$ cat config.mk
export PLATFORM = ihp-sg13g2
export DESIGN_NAME = rv32i_packet_queue_flat
export DESIGN_NICKNAME = d
export VERILOG_FILES = /design/src/rtl/rv32i_packet_queue_pkg.sv /design/src/rtl/rv32i_packet_queue_if.sv /design/src/rtl/rv32i_packet_queue.sv /design/src/flat_wrapper.sv
export SDC_FILE = /design/constraint.sdc
export NUM_CORES = 1
export LEC_CHECK = 0
export BUFFER_PORTS_ARGS = -buffer_cell sg13g2_buf_4
export CORE_MARGIN = 20
export CORE_UTILIZATION = 55
export DETAILED_ROUTE_END_ITERATION = 8
export HOLD_SLACK_MARGIN = 0.05
export PLACE_DENSITY = 0.82
export SYNTH_ARGS = -nofsm -noshare
export SYNTH_HDL_FRONTEND = slang
export SYNTH_SLANG_ARGS = --single-unit
$ cat constraint.sdc
create_clock -name clk -period 1.7 [get_ports clk]
set_input_delay 0 -clock clk [delete_from_list [all_inputs] [get_ports clk]]
set_output_delay 0 -clock clk [all_outputs]
set_load 0.02 [all_outputs]
$ cat src/rtl/rv32i_packet_queue_pkg.sv
// Shared types for the rv32i inter-stage packet queue.
package rv32i_packet_queue_pkg;

  // valid must stay the MSB: the queue's bubble flush clears bit WIDTH-1.
  typedef struct packed {
    logic        valid;
    logic [31:0] pc;
    logic [31:0] instr;
  } rv32i_packet_t;

  typedef enum logic {FLUSH_DROP, FLUSH_BUBBLE} flush_mode_t;

  localparam int PACKET_WIDTH     = $bits(rv32i_packet_t);
  localparam int PACKET_VALID_BIT = PACKET_WIDTH - 1;

endpackage

$ cat src/rtl/rv32i_packet_queue_if.sv
// Valid/ready handshake bundle on both sides of the packet queue.
interface rv32i_packet_queue_if
  import rv32i_packet_queue_pkg::*;
#(
  parameter int WIDTH = PACKET_WIDTH
);
  logic             in_valid;
  logic             in_ready;
  logic [WIDTH-1:0] in_packet;
  logic             out_valid;
  logic             out_ready;
  logic [WIDTH-1:0] out_packet;

  modport master (
    output in_valid, in_packet, out_ready,
    input  in_ready, out_valid, out_packet
  );

  modport slave (
    input  in_valid, in_packet, out_ready,
    output in_ready, out_valid, out_packet
  );
endinterface

$ cat src/rtl/rv32i_packet_queue.sv
// DEPTH-entry FIFO between pipeline stages with drop or bubble flush.
// in_ready ignores out_ready, so DEPTH=1 only sustains one packet every two cycles.
module rv32i_packet_queue
  import rv32i_packet_queue_pkg::*;
#(
  parameter int          DEPTH      = 2,
  parameter int          WIDTH      = PACKET_WIDTH,
  parameter flush_mode_t FLUSH_MODE = FLUSH_DROP,
  localparam int         CNT_W      = $clog2(DEPTH + 1),
  localparam int         PTR_W      = (DEPTH > 1) ? $clog2(DEPTH) : 1
) (
  input  logic                 clk,
  input  logic                 rst,
  input  logic                 i_flush,
  output logic [CNT_W-1:0]     o_count,
  rv32i_packet_queue_if.slave  bus
);

  logic [WIDTH-1:0] r_mem [DEPTH];
  logic [PTR_W-1:0] r_head;
  logic [PTR_W-1:0] r_tail;
  logic [CNT_W-1:0] r_count;

  logic             w_in_ready;
  logic             w_out_valid;
  logic             w_push;
  logic             w_pop;
  logic             w_drop;
  logic             w_bubble;
  logic             w_wr_en;
  logic [WIDTH-1:0] w_wr_data;

  // Explicit compare so non power-of-two depths wrap correctly.
  function automatic logic [PTR_W-1:0] f_next_ptr(input logic [PTR_W-1:0] p);
    return (p == PTR_W'(DEPTH - 1)) ? '0 : p + PTR_W'(1);
  endfunction

  function automatic logic [WIDTH-1:0] f_clear_valid(input logic [WIDTH-1:0] d);
    logic [WIDTH-1:0] r;
    r            = d;
    r[WIDTH-1]   = 1'b0;
    return r;
  endfunction

  assign w_in_ready  = (r_count < CNT_W'(DEPTH));
  assign w_out_valid = (r_count != '0);
  assign w_push      = bus.in_valid & w_in_ready;
  assign w_pop       = w_out_valid & bus.out_ready;
  assign w_drop      = rst | (i_flush & (FLUSH_MODE == FLUSH_DROP));
  assign w_bubble    = i_flush & (FLUSH_MODE == FLUSH_BUBBLE);
  assign w_wr_en     = w_push & ~w_drop;
  assign w_wr_data   = w_bubble ? f_clear_valid(bus.in_packet) : bus.in_packet;

  // Storage: no reset, only the valid bit is ever touched by a bubble flush.
  always_ff @(posedge clk) begin
    if (w_bubble) begin
      for (int i = 0; i < DEPTH; i++) begin
        r_mem[i][WIDTH-1] <= 1'b0;
      end
    end
    if (w_wr_en) begin
      r_mem[r_tail] <= w_wr_data;
    end
  end

  // Control: reset and drop flush override any push/pop in the same cycle.
  always_ff @(posedge clk) begin
    if (w_drop) begin
      r_head  <= '0;
      r_tail  <= '0;
      r_count <= '0;
    end else begin
      if (w_push) r_tail <= f_next_ptr(r_tail);
      if (w_pop)  r_head <= f_next_ptr(r_head);
      case ({w_push, w_pop})
        2'b10:   r_count <= r_count + CNT_W'(1);
        2'b01:   r_count <= r_count - CNT_W'(1);
        default: r_count <= r_count;
      endcase
    end
  end

  assign bus.in_ready   = w_in_ready;
  assign bus.out_valid  = w_out_valid;
  assign bus.out_packet = w_out_valid ? r_mem[r_head] : '0;
  assign o_count        = r_count;

endmodule

$ cat src/flat_wrapper.sv
// flat-port wrapper written by rule: the top's interface ports become plain ports
module rv32i_packet_queue_flat import rv32i_packet_queue_pkg::*;
#(
  parameter int          DEPTH      = 2,
  parameter int          WIDTH      = PACKET_WIDTH,
  parameter flush_mode_t FLUSH_MODE = FLUSH_DROP,
  localparam int         CNT_W      = $clog2(DEPTH + 1),
  localparam int         PTR_W      = (DEPTH > 1) ? $clog2(DEPTH) : 1
)
  (clk, rst, i_flush, o_count, bus_in_valid, bus_in_packet, bus_out_ready, bus_in_ready, bus_out_valid, bus_out_packet);
  rv32i_packet_queue_if #(.WIDTH(WIDTH)) bus_i ();
  input  logic clk;
  input  logic rst;
  input  logic i_flush;
  output logic [CNT_W-1:0] o_count;
  input wire logic [$bits(bus_i.in_valid)-1:0] bus_in_valid;
  input wire logic [$bits(bus_i.in_packet)-1:0] bus_in_packet;
  input wire logic [$bits(bus_i.out_ready)-1:0] bus_out_ready;
  output wire logic [$bits(bus_i.in_ready)-1:0] bus_in_ready;
  output wire logic [$bits(bus_i.out_valid)-1:0] bus_out_valid;
  output wire logic [$bits(bus_i.out_packet)-1:0] bus_out_packet;
  assign bus_i.in_valid = bus_in_valid;
  assign bus_i.in_packet = bus_in_packet;
  assign bus_i.out_ready = bus_out_ready;
  assign bus_in_ready = bus_i.in_ready;
  assign bus_out_valid = bus_i.out_valid;
  assign bus_out_packet = bus_i.out_packet;
  rv32i_packet_queue #(.DEPTH(DEPTH), .WIDTH(WIDTH), .FLUSH_MODE(FLUSH_MODE)) u_core (.clk(clk), .rst(rst), .i_flush(i_flush), .o_count(o_count), .bus(bus_i));
endmodule
$ cat ihp-sg13g2_excerpts/config.mk
# Some lines of ihp-sg13g2/config.mk
# The design's config.mk overrides what is set with ?=.
export DONT_USE_CELLS += \
sg13g2_lgcp_1 \
sg13g2_sighold \
sg13g2_slgcp_1 \
sg13g2_dfrbp_2
export CORE_MARGIN ?= 17.5
export PLACE_DENSITY ?= 0.65
export MIN_ROUTING_LAYER    ?= Metal2
export MAX_ROUTING_LAYER    ?= Metal5
$ cat ihp-sg13g2_excerpts/tech.lef
# Some lines of ihp-sg13g2/lef/sg13g2_tech.lef
LAYER Metal2
  TYPE ROUTING ;
  DIRECTION VERTICAL ;
  PITCH 0.48 ;
  WIDTH 0.20 ;
END Metal2
LAYER Metal3
  TYPE ROUTING ;
  DIRECTION HORIZONTAL ;
  PITCH 0.42 ;
  WIDTH 0.20 ;
END Metal3
LAYER Metal4
  TYPE ROUTING ;
  DIRECTION VERTICAL ;
  PITCH 0.48 ;
  WIDTH 0.20 ;
END Metal4
LAYER Metal5
  TYPE ROUTING ;
  DIRECTION HORIZONTAL ;
  PITCH 0.42 ;
  WIDTH 0.20 ;
END Metal5
# Some lines of ihp-sg13g2/lef/sg13g2_stdcell.lef
SITE CoreSite
  CLASS CORE ;
  SIZE 0.48 BY 3.78 ;
END CoreSite
$ cat ihp-sg13g2_excerpts/setRC.tcl
# Some lines of ihp-sg13g2/setRC.tcl
# kohm/um and pF/um, for estimates until the routed wires are extracted.
set_layer_rc -layer Metal2 -resistance 2.53519E-03 -capacitance 1.69121E-04
set_layer_rc -layer Metal3 -resistance 1.54329E-03 -capacitance 1.82832E-04
set_layer_rc -layer Metal4 -resistance 6.31424E-04 -capacitance 1.66454E-04
set_layer_rc -layer Metal5 -resistance 6.84051E-04 -capacitance 8.57431E-05
set_wire_rc -signal -resistance 2.07259E-03 -capacitance 1.73072E-04
set_wire_rc -clock -resistance 2.48603E-03 -capacitance 1.44812E-04
$ cat ihp-sg13g2_excerpts/cells.lib
/* An excerpt, not the whole library; the values are those that the flow read. It holds, for a
   selection of cell families, the type with the most instances after synthesis of run 1. Some cells
   of the worst setup path after layout of run 1 are included. Some of that path's arcs have their
   delay table, with only the index points near the path's slews and loads. Further tables are
   examples, with their first few index points only. Other cells, attributes and tables are omitted.
   */
/* ihp-sg13g2/lib/sg13g2_stdcell_typ_1p20V_25C.lib */
library (sg13g2_stdcell_typ_1p20V_25C) {
  delay_model : table_lookup;
  capacitive_load_unit (1,pf);
  leakage_power_unit : "1pW";
  time_unit : "1ns";
  voltage_unit : "1V";
  nom_temperature : 25;
  nom_voltage : 1.2;
  operating_conditions (sg13g2_stdcell_typ_1p20V_25C) {
    process : 1;
    temperature : 25;
    voltage : 1.2;
  }
  lu_table_template (TIMING_DELAY_7x7ds1) {
    variable_1 : input_net_transition;
    variable_2 : total_output_net_capacitance;
  }
  power_lut_template (passive_POWER_7x1ds1) {
    variable_1 : input_transition_time;
  }
  cell (sg13g2_a21oi_1) {
    area : 9.072;
    cell_leakage_power : 114.477;
    pin (Y) {
      direction : "output";
      function : "!((A1*A2)+B1)";
      max_capacitance : 0.3;
      timing () {
        related_pin : "A1";
        timing_sense : negative_unate;
        timing_type : combinational;
        cell_rise (TIMING_DELAY_7x7ds1) {
          index_1 ("0.0186, 0.0966, 0.174");
          index_2 ("0.001, 0.0234");
          values ( \
            "0.0469102, 0.178703", \
            "0.0726478, 0.211162", \
            "0.0867366, 0.238452" \
          );
        }
      }
    }
    pin (A1) {
      direction : "input";
      capacitance : 0.00301392;
    }
    pin (A2) {
      direction : "input";
      capacitance : 0.00304949;
    }
    pin (B1) {
      direction : "input";
      capacitance : 0.00287829;
    }
  }
  cell (sg13g2_buf_1) {
    area : 7.2576;
    cell_leakage_power : 110.317;
    pin (X) {
      direction : "output";
      function : "A";
      max_capacitance : 0.3;
      timing () {
        related_pin : "A";
        timing_sense : positive_unate;
        timing_type : combinational;
        cell_rise (TIMING_DELAY_7x7ds1) {
          index_1 ("0.0186, 0.0966, 0.174, 0.3294");
          index_2 ("0.001, 0.0234, 0.039");
          values ( \
            "0.0497009, 0.115315, 0.158891", \
            "0.0829743, 0.149228, 0.192875", \
            "0.103788, 0.170779, 0.214343", \
            "0.132908, 0.202704, 0.246186" \
          );
        }
      }
    }
    pin (A) {
      direction : "input";
      capacitance : 0.00226339;
    }
  }
  cell (sg13g2_buf_4) {
    area : 14.5152;
    pin (X) {
      direction : "output";
      function : "A";
      max_capacitance : 1.2;
      timing () {
        related_pin : "A";
        timing_sense : positive_unate;
        timing_type : combinational;
        cell_rise (TIMING_DELAY_7x7ds1) {
          index_1 ("0.0966, 0.174, 0.3294");
          index_2 ("0.001, 0.0936");
          values ( \
            "0.112562, 0.189354", \
            "0.142069, 0.221334", \
            "0.186016, 0.270647" \
          );
        }
      }
    }
    pin (A) {
      direction : "input";
      capacitance : 0.00370215;
    }
  }
  cell (sg13g2_dfrbpq_1) {
    area : 48.9888;
    cell_leakage_power : 510.516;
    pin (Q) {
      direction : "output";
      function : "IQ";
      max_capacitance : 0.3;
      timing () {
        related_pin : "CLK";
        timing_sense : non_unate;
        timing_type : rising_edge;
        cell_rise (TIMING_DELAY_7x7ds1) {
          index_1 ("0.0186, 0.0966, 0.174");
          index_2 ("0.039, 0.0648");
          values ( \
            "0.264872, 0.336742", \
            "0.303134, 0.374646", \
            "0.328671, 0.400172" \
          );
        }
      }
    }
    pin (CLK) {
      direction : "input";
      capacitance : 0.00276968;
      internal_power () {
        rise_power (passive_POWER_7x1ds1) {
          index_1 ("0.0186, 0.0966");
          values ( \
            "0.0110468, 0.0106605" \
          );
        }
      }
    }
    pin (D) {
      direction : "input";
      capacitance : 0.00141962;
    }
    pin (RESET_B) {
      direction : "input";
      capacitance : 0.00508666;
    }
    ff (IQ,IQN) {
      clear : "RESET_B'";
      clocked_on : "CLK";
      next_state : "D";
    }
  }
  cell (sg13g2_mux2_1) {
    area : 18.144;
    cell_leakage_power : 246.339;
    pin (X) {
      direction : "output";
      function : "(!S*A0)+(S*A1)";
      max_capacitance : 0.3;
    }
    pin (A0) {
      direction : "input";
      capacitance : 0.00278055;
    }
    pin (A1) {
      direction : "input";
      capacitance : 0.00288461;
    }
    pin (S) {
      direction : "input";
      capacitance : 0.00505031;
    }
  }
  cell (sg13g2_nand2_1) {
    area : 7.2576;
    pin (Y) {
      direction : "output";
      function : "!(A*B)";
      max_capacitance : 0.3;
      timing () {
        related_pin : "A";
        timing_sense : negative_unate;
        timing_type : combinational;
        cell_fall (TIMING_DELAY_7x7ds1) {
          index_1 ("0.0186, 0.0966, 0.174");
          index_2 ("0.001, 0.0234");
          values ( \
            "0.0301493, 0.124142", \
            "0.0529312, 0.165599", \
            "0.0657727, 0.201198" \
          );
        }
      }
    }
    pin (A) {
      direction : "input";
      capacitance : 0.00288593;
    }
    pin (B) {
      direction : "input";
      capacitance : 0.00297812;
    }
  }
  cell (sg13g2_nand2b_1) {
    area : 9.072;
    cell_leakage_power : 128.618;
    pin (Y) {
      direction : "output";
      function : "!(!A_N*B)";
      max_capacitance : 0.3;
    }
    pin (A_N) {
      direction : "input";
      capacitance : 0.00224218;
    }
    pin (B) {
      direction : "input";
      capacitance : 0.00302537;
    }
  }
}
# Cells and area after synthesis of run 1, for the excerpt's cell types
# synth_cell_usage
lib_cell,n,total_area_um2
dfrbpq_1,135,6613.5
mux2_1,131,2376.9
nand2b_1,67,607.8
a21oi_1,66,598.8
nand2_1,65,471.7
buf_1,20,145.2
buf_4,2,29.0
types not in the excerpt (13),37,509.8
total,523,11352.7

# Worst setup path after layout of run 1, arc by arc
# Loads are pin plus wire capacitance. Wire resistance can move a delay away from a plain table lookup.
# layout_launch
path_kind,register to output
launch_clock_arrival_ns,0.3566
# layout_path_arcs
lib_cell,arc,edge_in_out,wire_delay_in_ns,input_transition_ns,fanout,output_load_pF,cell_delay_ns
dfrbpq_1,CLK to Q,rise to rise,0.0000,0.0217,8,0.0535,0.3063
buf_1,A to X,rise to rise,0.0004,0.2211,8,0.0311,0.2018
buf_1,A to X,rise to rise,0.0004,0.1334,5,0.0180,0.1433
buf_1,A to X,rise to rise,0.0001,0.0823,8,0.0307,0.1632
nand2_1,A to Y,rise to fall,0.0004,0.1311,1,0.0058,0.0852
a21oi_1,A1 to Y,fall to rise,0.0000,0.0623,1,0.0076,0.1014
buf_4,A to X,rise to rise,0.0001,0.0991,1,0.0281,0.1357
# layout_path_end
t_arrival_ns,1.4958
required_time_ns,1.7000
slack_ns,0.2042

==> qor.csv, run 1 <==
stage,metric,value,unit
finish,drive_above_1_share,20.5,%
route,vias,4834,
clocking,cts_sinks,135,
clocking,clk_latency,0.36,ns
power,powerDensity,611,mW/mm^2
worst_setup_path,worstPathRequired,1.70,ns
place,dp_cells,813,
place,place.gp.congestion,0.548,
logic_synthesis,synth_xor_area_share,0.256,%
worst_setup_path,cp-start-kind,register,
timing,period_share,88.0,%
logic_synthesis,synth-compound-area-share,5.53,%
worst_setup_path,path_class,reg -> out,
route,drt_iter0_markers,180,
worst_setup_path,arrival,1.50,ns
power,p_leak,375,nW
logic_synthesis,synth_top_area_share,58.3,%
worst_setup_path,reg2reg_slack,0.39,ns
clocking,clkTransAtPathRegs,0.02,ns
route,drcViolationCount,0,
worst_setup_path,critPathCaptureType,primary output,
logic_synthesis,synthFlopType,dfrbpq_1,
worst_setup_path,r2r_cells,5,
clocking,htreeDepth,5,
place,io_buffers,138,
grt,gr-total-overflow,0,
timing,finalCriticalPeriod,1.50,ns
route,ant_nets,0,
clocking,post_cts_resized,0,
floorplan,rows,37,
logic_synthesis,yosysWarnings,1,
floorplan,die_area,0.0337,sq mm
logic_synthesis,synthCells,523,
power,ir_worst_vdd,13000,uV
finish,final_util,84.6,%
clocking,cts_buffers,49,
floorplan,die_y,184,um
status,status,finished with violations,
timing,fin_skew,0.00401,ns
logic_synthesis,netlist.top_cell.by_area,dfrbpq_1,
logic_synthesis,synth_area,0.0114,sq mm
min_path,min_path_cells,3,
timing,drv_fanout,1,
route,avgRoutedWirePerCell,25.4,um
finish,layout.nets,1003,
min_path,hold_class,in -> reg,
logic_synthesis,yosys-top-cells-area,"dfrbpq_1 58%, mux2_1 21%, nand2b_1 5.4%, a21oi_1 5.3%, nand2_1 4.2%",
finish,fin_cells,938,
logic_synthesis,ys_ff_latch,135,
logic_synthesis,synth_seq_area_share,58.3,%
grt,groute.usage.overall,9.63,%
grt,grt_max_degree,17,
timing,final_hold_viol_count,0,
route,viasPerCell,5.15,
clocking,tritoncts,built,
floorplan,core,0.0200,sq mm
timing,slew_headroom,89.8,%
timing,fmax,669,MHz
logic_synthesis,synth_cell_type_count,20,
floorplan,tap_cells,0,
logic_synthesis,avgSynthCellArea,21.7,sq um
grt,grt_pass1_vias,5366,
grt,grt_antenna_before_repair,0,
timing,rsz0062_at_grt,no,
run,max-cap-violations,0,
logic_synthesis,yosys.area_share.simple,10.4,%
timing,finalSetupViolCount,0,
worst_setup_path,path_max_fanout,8,
timing,worstMarginPinSlew,0.255,ns
floorplan,start_util,56.7,%
grt,grt_first_pass_wirelength,37200,um
clocking,cts-root-buf,buf_8,
logic_synthesis,synth_comb_area_leader,multiplexers,
route,first_pass_iters,4,
clocking,cts_buffer_depth,3,
logic_synthesis,synthMuxAreaShare,20.9,%
timing,drv_slew,0,
floorplan,die_w,184,um
finish,areaGrowthSynthToFinish,49.0,%
finish,antenna_cells,0,
floorplan,ios,139,
timing,fin_tns_setup,0,ns
status,violations,fanout limit,
place,dp_hpwl,17100,um
route,drt-total-wl,23900,um
## routing by layer
metal   wire, um  global-route usage (%)  up-vias
Metal1         -                       -     2579
Metal4       370                  0.0938        0
Metal5         0                       0        -
Metal2     14100                    26.7     2199
Metal3      9390                    13.4       56
## synthesized netlist by cell type (all sizes together), types with 2 or more instances
library cell and number:
a21oi 66, buf 39, dfrbpq 135, inv 2, mux2 131, nand2 65, nand2b 67, nor2 6
nor2b 3, o21ai 2
## area by class of cell
cell class	instances	area (sq um)
multi-input combinational	346	4220
clock inverter	7	38.1
clock buffer	49	1500
timing repair buffer	264	3550
fill	613	3090
tie	135	980
inverter	2	10.9
sequential	135	6610
## placed cells by master, fill, tap and decap left out
cell             n
tiehi          135
a21oi_1         66
buf_1           53
nor3_2           1
dfrbpq_1       135
xor2_1           1
mux2_1         131
buf_8           33
buf_4          138
nand2_1         65
or2_1            1
inv_1            9
nor2b_1          3
nand2b_1        67
o21ai_1          2
a22oi_1          1
buf_2            4
nor2_1           6
buf_16          16
dlygate4sd3_1   69
nand3_1          1
xnor2_1          1
## power by group
| part | internal [mW] | switching [mW] |
|---|---|---|
| clock network | 2.80 | 1.15 |
| logic | 0.627 | 0.370 |
| registers | 5.15 | 0.247 |
## metrics by stage
| step | setup slack, ns | hold slack [ns] | power (mW) | cell area [sq um] |
|---|---|---|---|---|
| global placement | 0.493 | 0.198 | 6.23 | 14200 |
| floorplan | 0.701 | 0.128 | 5.92 | 12300 |
| detailed placement | 0.426 | 0.200 | 6.28 | 14200 |
| finish | 0.204 | 0.215 | 10.3 | 16900 |
| CTS | 0.174 | 0.195 | 10.3 | 16900 |
| global route | 0.0710 | 0.189 | 10.7 | 16900 |
## sequential cells by signal, indices dropped and copies added (netlist names), named ones only
| name | flops |
|---|---|
| u_core.r_head | 1 |
| u_core.r_tail | 1 |
| u_core.o_count | 2 |
| u_core.r_mem | 130 |
## kinds of logic (layout without fill, tap and decap cells)
group | after synthesis | count (layout)
AO/OA/AOI/OAI | 69 | 69
XOR/XNOR | 2 | 2
buffers and inverters | 41 | 322
flip-flops | 135 | 135
multiplexers | 131 | 131
other | 1 | 135
AND/OR/NAND/NOR | 144 | 144
## path summary, 6_finish.rpt
kind | startpoint | to
min | bus_in_packet[27] | u_core.r_mem[0][27]
max | register | bus_out_packet[58]
max reg2reg | u_core.o_count[1] | u_core.r_mem[0][30]
min reg2reg | u_core.r_mem[1][64] | u_core.r_mem[1][64]
## critical path, cell delays in order (launching register included)
cell and delay [ns]:
dfrbpq_1 0.31, buf_1 0.20, buf_1 0.14, buf_1 0.16, nand2_1 0.09, a21oi_1 0.10, buf_4 0.14
## repair_timing
| action | CTS | global route |
|---|---|---|
| setup buffers | 0 | 0 |
| hold endpoints to repair | 135 | 0 |
| hold buffers | 69 | 0 |
Note: power is estimated with default switching activity, not from simulation.
==> run 2: changes to the inputs <==
--- a/config.mk
+++ b/config.mk
@@ -6,11 +6,12 @@
 export NUM_CORES = 1
 export LEC_CHECK = 0
 export BUFFER_PORTS_ARGS = -buffer_cell sg13g2_buf_4
-export CORE_MARGIN = 20
+export CORE_MARGIN = 18
 export CORE_UTILIZATION = 55
 export DETAILED_ROUTE_END_ITERATION = 8
 export HOLD_SLACK_MARGIN = 0.05
 export PLACE_DENSITY = 0.82
+export SLEW_MARGIN = 20
 export SYNTH_ARGS = -nofsm -noshare
 export SYNTH_HDL_FRONTEND = slang
 export SYNTH_SLANG_ARGS = --single-unit
==> run 2 against run 1 <==
Compared with the run above:
- clock-buffer cell count is the same
- the run still ends with fanout limit unresolved
- critical endpoint is now bus_out_packet[21]
- flip-flop and latch count unchanged
- setup slack improved by 0.073 ns
- highest routed layer unchanged
==> qor.csv, run 2 (synthesis gave the netlist of run 1 again) <==
stage,metric,value,unit
finish,fin_cells,936,
grt,gr-total-overflow,0,
finish,drive_above_1_share,21.0,%
timing,period_share,83.7,%
grt,grt_max_degree,17,
worst_setup_path,path_delay_family,buffers and inverters,
timing,finalCriticalPeriod,1.42,ns
power,pwr-share-clk,38.2,%
power,comb_power_share,9.7,%
grt,grt_antenna_before_repair,0,
timing,hold_slack,0.213,ns
floorplan,tap_cells,0,
route,avgRoutedWirePerCell,25.5,um
worst_setup_path,max_stage_delay,0.20,ns
route,ant_nets,0,
timing,fmax,703,MHz
floorplan,rows,37,
floorplan,ios,139,
timing,rsz0062_at_grt,no,
clocking,cts-root-buf,buf_8,
clocking,clkTransAtPathRegs,0.03,ns
timing,fin_skew,0.00656,ns
grt,groute.usage.overall,10.1,%
timing,finalSetupViolCount,0,
power,seq_power_share,52.1,%
clocking,cts_buffer_depth,3,
worst_setup_path,arrival,1.42,ns
status,status,finished with violations,
grt,grt_pass1_vias,5396,
worst_setup_path,cp-start-kind,register,
floorplan,die_area,0.0323,sq mm
power,p_leak,371,nW
finish,final_common_cell,buf_4,
clocking,cts_sinks,135,
route,viasPerCell,5.10,
timing,slew_headroom,88.3,%
worst_setup_path,critPathCaptureType,primary output,
grt,gr-usage-metal2,26.9,%
route,drt_iter0_markers,247,
worst_setup_path,cp_common_cell,buf_1,
floorplan,start_util,56.7,%
timing,fin_tns_setup,0,ns
clocking,cts_setup_buffers,0,
power,power.net_switching,1.76,mW
route,first_pass_iters,4,
worst_setup_path,path_class,reg -> out,
place,io_buffers,138,
grt,grt.metal4_usage,0,%
worst_setup_path,timing.critical_path.buf_inv,4,
floorplan,core,0.0200,sq mm
min_path,hold_class,in -> reg,
route,vias,4769,
clocking,cts_buffers,49,
finish,top_register,u_core.r_mem,
finish,largest_reg_flops,130,
clocking,clk_latency,0.36,ns
power,powerDensity,610,mW/mm^2
route,drcViolationCount,0,
timing,final_hold_viol_count,0,
power,internal_power,8.57,mW
worst_setup_path,path_max_fanout,8,
worst_setup_path,worstPathRequired,1.70,ns
run,max-cap-violations,0,
timing,drv_slew,0,
place,dp_hpwl,16500,um
finish,final_cell_mix,"140 x buf_4, 135 x dfrbpq_1, 135 x tiehi",
floorplan,die_y,180,um
clocking,htreeDepth,5,
floorplan,die_w,180,um
timing,worstMarginPinSlew,0.295,ns
worst_setup_path,cp_slowest_cell,buf_1,
place,place.gp.congestion,0.544,
grt,grt_first_pass_wirelength,37100,um
worst_setup_path,path_cells,"buf_1, buf_1, buf_1, nand2_1, a21oi_1, buf_4",
route,drt-total-wl,23800,um
finish,areaGrowthSynthToFinish,49.1,%
timing,drv_fanout,1,
finish,layout.nets,1001,
clocking,tritoncts,built,
status,violations,fanout limit,
power,switching_share,17.0,%
power,ir_worst_vdd,13500,uV
grt,grt-busiest-layer,Metal2,
grt,use_metal3,14.9,%
finish,antenna_cells,0,
place,dp_cells,810,
-- run 2: cell count changes in the layout (fill, tap and decap cells not counted), sizes merged --
| cell | change |
|---|---|
| buf | -3 |
| dlygate4sd3 | +1 |
-- run 2: worst paths after layout --
| path | start | end | slack (ns) | cells past startpoint |
|---|---|---|---|---|
| worst min-delay path | bus_in_packet[44] | u_core.r_mem[0][44] | 0.21 | 3 |
| worst min register to register | u_core.r_mem[1][26] | u_core.r_mem[1][26] | 0.32 | 1 |
| worst max-delay path | register | bus_out_packet[21] | 0.28 | 6 |
| worst max register to register | u_core.o_count[1] | u_core.r_mem[0][64] | 0.41 | 5 |
-- run 2: metal layers --
layer	wire length, um	share of wire [%]
Metal3	9540	40
Metal4	345	1.4
Metal2	13900	59
Metal5	0	0
-- run 2: layout make-up --
type / count / area (sq um)
fill: 637 / 3070
clock inverter: 7 / 38.1
tie: 135 / 980
inverter: 2 / 10.9
sequential: 135 / 6610
multi-input combinational: 346 / 4220
clock buffer: 49 / 1500
timing repair buffer: 262 / 3560
-- run 2: metrics by stage --
| stage | setup WS (ns) | area (sq um) | power (mW) | utilization [%] |
|---|---|---|---|---|
| final | 0.277 | 16900 | 10.3 | 84.6 |
| after global routing | 0.135 | 16900 | 10.7 | 84.6 |
| after CTS | 0.143 | 16900 | 10.3 | 84.6 |
| after detailed placement | 0.445 | 14200 | 6.28 | 71.2 |
| after global placement | 0.486 | 14200 | 6.22 | 71.2 |
| after floorplan | 0.701 | 12300 | 5.92 | - |
-- run 2: power by group through the flow --
stage,clock network [mW],registers (mW),logic [mW]
6_report,3.95,5.38,0.996
5_1_grt,4.14,5.43,1.08
3_3_place_gp,0,5.38,0.835
2_1_floorplan,0,5.32,0.598
3_5_place_dp,0,5.41,0.868
4_1_cts,3.97,5.38,0.983
-- run 2: repair_timing --
| action | CTS | global route |
|---|---|---|
| gates resized for setup | 0 | 1 |
| setup endpoints to repair | 0 | 3 |
| endpoints found under the hold margin | 135 | 0 |
| hold buffers | 70 | 0 |
-- run 2: worst reg2reg max path, stage delays in order (launching register included) --
cell and delay [ns]:
dfrbpq_1 0.24, nand2b_1 0.15, nor3_2 0.10, buf_2 0.18, buf_1 0.27, mux2_1 0.22
==> run 3: changes to the inputs <==
--- a/config.mk
+++ b/config.mk
@@ -5,12 +5,13 @@
 export SDC_FILE = /design/constraint.sdc
 export NUM_CORES = 1
 export LEC_CHECK = 0
+export ABC_AREA = 1
 export BUFFER_PORTS_ARGS = -buffer_cell sg13g2_buf_4
 export CORE_MARGIN = 18
-export CORE_UTILIZATION = 55
+export CORE_UTILIZATION = 50
 export DETAILED_ROUTE_END_ITERATION = 8
 export HOLD_SLACK_MARGIN = 0.05
-export PLACE_DENSITY = 0.82
+export PLACE_DENSITY = 0.78
 export SLEW_MARGIN = 20
 export SYNTH_ARGS = -nofsm -noshare
 export SYNTH_HDL_FRONTEND = slang
==> constraint.sdc (replaced) <==
create_clock -name clk -period 1.25 [get_ports clk]
set_input_delay 0 -clock clk [delete_from_list [all_inputs] [get_ports clk]]
set_output_delay 0 -clock clk [all_outputs]
set_load 0.02 [all_outputs]
==> run 3 against run 2 <==
Compared with the run above:
- the run still ends with fanout limit unresolved
- non-clock buffer count grew 55
- clock skew grew 0.0016 ns
- routed wire length grew 18%
- first-iteration DRC count grew 78%
- combinational power grew 33%
- power grew 34%
- flip-flop and latch count is the same
- die area grew 13%
- critical endpoint is now u_core.r_mem[0][7]
- largest power group unchanged
- highest routed layer is now Metal5
==> qor.csv, run 3 <==
stage,metric,value,unit
status,status,finished with violations,
status,violations,fanout limit,
worst_setup_path,cp_slowest_cell,dlygate4sd3_1,
clocking,cts_buffers,49,
floorplan,die_w,191,um
worst_setup_path,cp-start-kind,register,
timing,drv_slew,0,
finish,final_common_cell,nand2_1,
finish,stdcell_area,0.0184,sq mm
floorplan,rows,40,
clocking,htreeDepth,5,
clocking,cts_sinks,135,
finish,largest_reg_flops,130,
worst_setup_path,max_stage_delay,0.39,ns
grt,grt-busiest-layer,Metal2,
grt,gr-total-overflow,0,
logic_synthesis,netlist.top_cell.by_area,dfrbpq_1,
timing,hold_slack,0.189,ns
worst_setup_path,worstPathRequired,1.50,ns
finish,drive_above_1_share,19.5,%
power,powerDensity,756,mW/mm^2
worst_setup_path,path_class,reg -> reg,
logic_synthesis,synth_common_cells,"272 x nand2_1, 135 x dfrbpq_1, 131 x nand3_1, 70 x inv_1, 66 x a21oi_1",
timing,worstMarginPinSlew,0.191,ns
clocking,tritoncts,built,
grt,grt_antenna_before_repair,0,
worst_setup_path,path_cells,"inv_2, nand2_2, nor2_2, buf_8, buf_8, nand3_1, dlygate4sd3_1, nand2_1",
timing,fin_tns_setup,0,ns
power,ir_worst_vdd,17300,uV
clocking,clk_latency,0.37,ns
worst_setup_path,critPathCaptureType,register,
clocking,clkTransAtPathRegs,0.02,ns
finish,top_register,u_core.r_mem,
worst_setup_path,arrival,1.45,ns
route,wl_metal2,15700,um
route,viasPerCell,5.21,
route,first_pass_iters,5,
power,pwr-share-clk,38.8,%
power,comb_power_share,9.5,%
timing,fmax,835,MHz
route,drt_iter0_markers,440,
route,wl_metal4,932,um
route,ant_nets,0,
worst_setup_path,cp_common_cell,buf_8,
power,power.net_switching,2.54,mW
clocking,cts-root-buf,buf_8,
timing,final_hold_viol_count,0,
route,avgRoutedWirePerCell,22.2,um
finish,layout.nets,1326,
grt,grt.metal4_usage,0.0244,%
logic_synthesis,yosysWarnings,1,
floorplan,start_util,51.4,%
logic_synthesis,ys_ff_latch,135,
power,seq_power_share,51.6,%
grt,gr-usage-metal2,27.1,%
worst_setup_path,timing.critical_path.buf_inv,4,
finish,antenna_cells,0,
clocking,cts_buffer_depth,3,
grt,grt_pass1_vias,6762,
timing,finalSetupViolCount,0,
worst_setup_path,path_max_fanout,8,
logic_synthesis,synth_top_area_share,54.9,%
logic_synthesis,synth_cell_type_count,17,
logic_synthesis,avgSynthCellArea,14.7,sq um
power,internal_power,11.3,mW
place,place.gp.congestion,0.516,
route,vias,6568,
worst_setup_path,path_delay_family,buffers and inverters,
place,dp_hpwl,20000,um
floorplan,die_y,191,um
finish,final_util,78.3,%
place,io_buffers,138,
floorplan,die_area,0.0366,sq mm
power,p_leak,494,nW
finish,areaGrowthSynthToFinish,52.2,%
floorplan,tap_cells,0,
grt,grt_max_degree,17,
place,pre_cts_ws,0.0908,ns
logic_synthesis,synth_area,0.0121,sq mm
floorplan,core,0.0234,sq mm
logic_synthesis,synthFlopType,dfrbpq_1,
logic_synthesis,synthCells,818,
floorplan,ios,139,
route,routed-wl-metal3,11400,um
place,dpl_cell_area,0.0154,sq mm
timing,slew_headroom,92.4,%
timing,fin_skew,0.00815,ns
timing,drv_fanout,1,
route,drcViolationCount,0,
timing,finalCriticalPeriod,1.20,ns
power,switching_share,18.3,%
logic_synthesis,synth_seq_area_share,54.9,%
logic_synthesis,yosys-top-cells-area,"dfrbpq_1 55%, nand2_1 16%, nand3_1 9.9%, a21oi_1 5.0%, o21ai_1 4.9%",
timing,fin_ws,0.0526,ns
timing,rsz0062_at_grt,yes,
grt,use_metal3,15.2,%
logic_synthesis,yosysMostFrequentCell,nand2_1,
grt,groute.usage.overall,10.2,%
route,drt-total-wl,28000,um
grt,grt_first_pass_wirelength,43600,um
finish,final_cell_mix,"272 x nand2_1, 148 x buf_4, 135 x tiehi",
timing,period_share,95.8,%
run,max-cap-violations,0,
min_path,hold_class,in -> reg,
-- run 3: timing repair --
item / 4_1_cts / 5_1_grt
hold buffers: 72 / 0
hold endpoints to repair: 135 / 0
pin swaps: 0 / 1
gates cloned: 0 / 0
setup buffers: 1 / 2
resized for setup: 14 / 44
endpoints found under the setup margin: 64 / 63
-- run 3: per-stage QoR --
step                      total power [mW]  cells
after floorplan                       7.79    952
after global placement                8.25   1131
after detailed placement              8.30   1131
after CTS                             13.9   1260
after global routing                  14.3   1261
final                                 13.9   1261
-- run 3: logic make-up (layout without fill, tap and decap cells) --
group                  count (synthesis)  after routing  share of synthesized area, %
AO/OA/AOI/OAI                        131            131                          9.86
buffers and inverters                135            444                          8.05
flip-flops                           135            135                          54.9
other                                  1            135                        0.0602
AND/OR/NAND/NOR                      416            416                          27.2
-- run 3: routing by layer --
metal | up-vias | share of wire, %
Metal4 | 3 | 3.3
Metal2 | 2884 | 56
Metal3 | 178 | 41
Metal1 | 3503 | -
Metal5 | - | 0.078
-- run 3: power groups by stage --
stage | clock network, mW | registers (mW) | logic, mW
floorplan | 0 | 7.12 | 0.674
global placement | 0 | 7.18 | 1.07
detailed placement | 0 | 7.20 | 1.10
CTS | 5.43 | 7.16 | 1.27
global route | 5.65 | 7.22 | 1.48
finish | 5.39 | 7.17 | 1.32
-- run 3: cell type report --
class	count	area (sq um)
flip-flops and latches	135	6620
fillers	923	5090
multi-input cells	547	4550
repair buffers	317	4270
clock buffers	49	1500
tie cells	135	980
inverters	71	399
clock inverters	7	38.1
-- run 3: path summary, 6_finish.rpt --
check | slack [ns] | depth (start not counted) | startpoint | end
setup / recovery | 0.05 | 8 | u_core.o_count[1] | u_core.r_mem[0][7]
hold / removal | 0.19 | 4 | bus_in_packet[31] | u_core.r_mem[1][31]
setup reg to reg | 0.05 | 8 | u_core.o_count[1] | u_core.r_mem[0][7]
hold reg to reg | 0.28 | 2 | u_core.r_mem[0][14] | u_core.r_mem[0][14]
-- run 3: worst min-delay path, stage by stage --
cell and delay, ns:
dlygate4sd3_1 0.36, buf_4 0.08, nand3_1 0.04, nand2_1 0.04
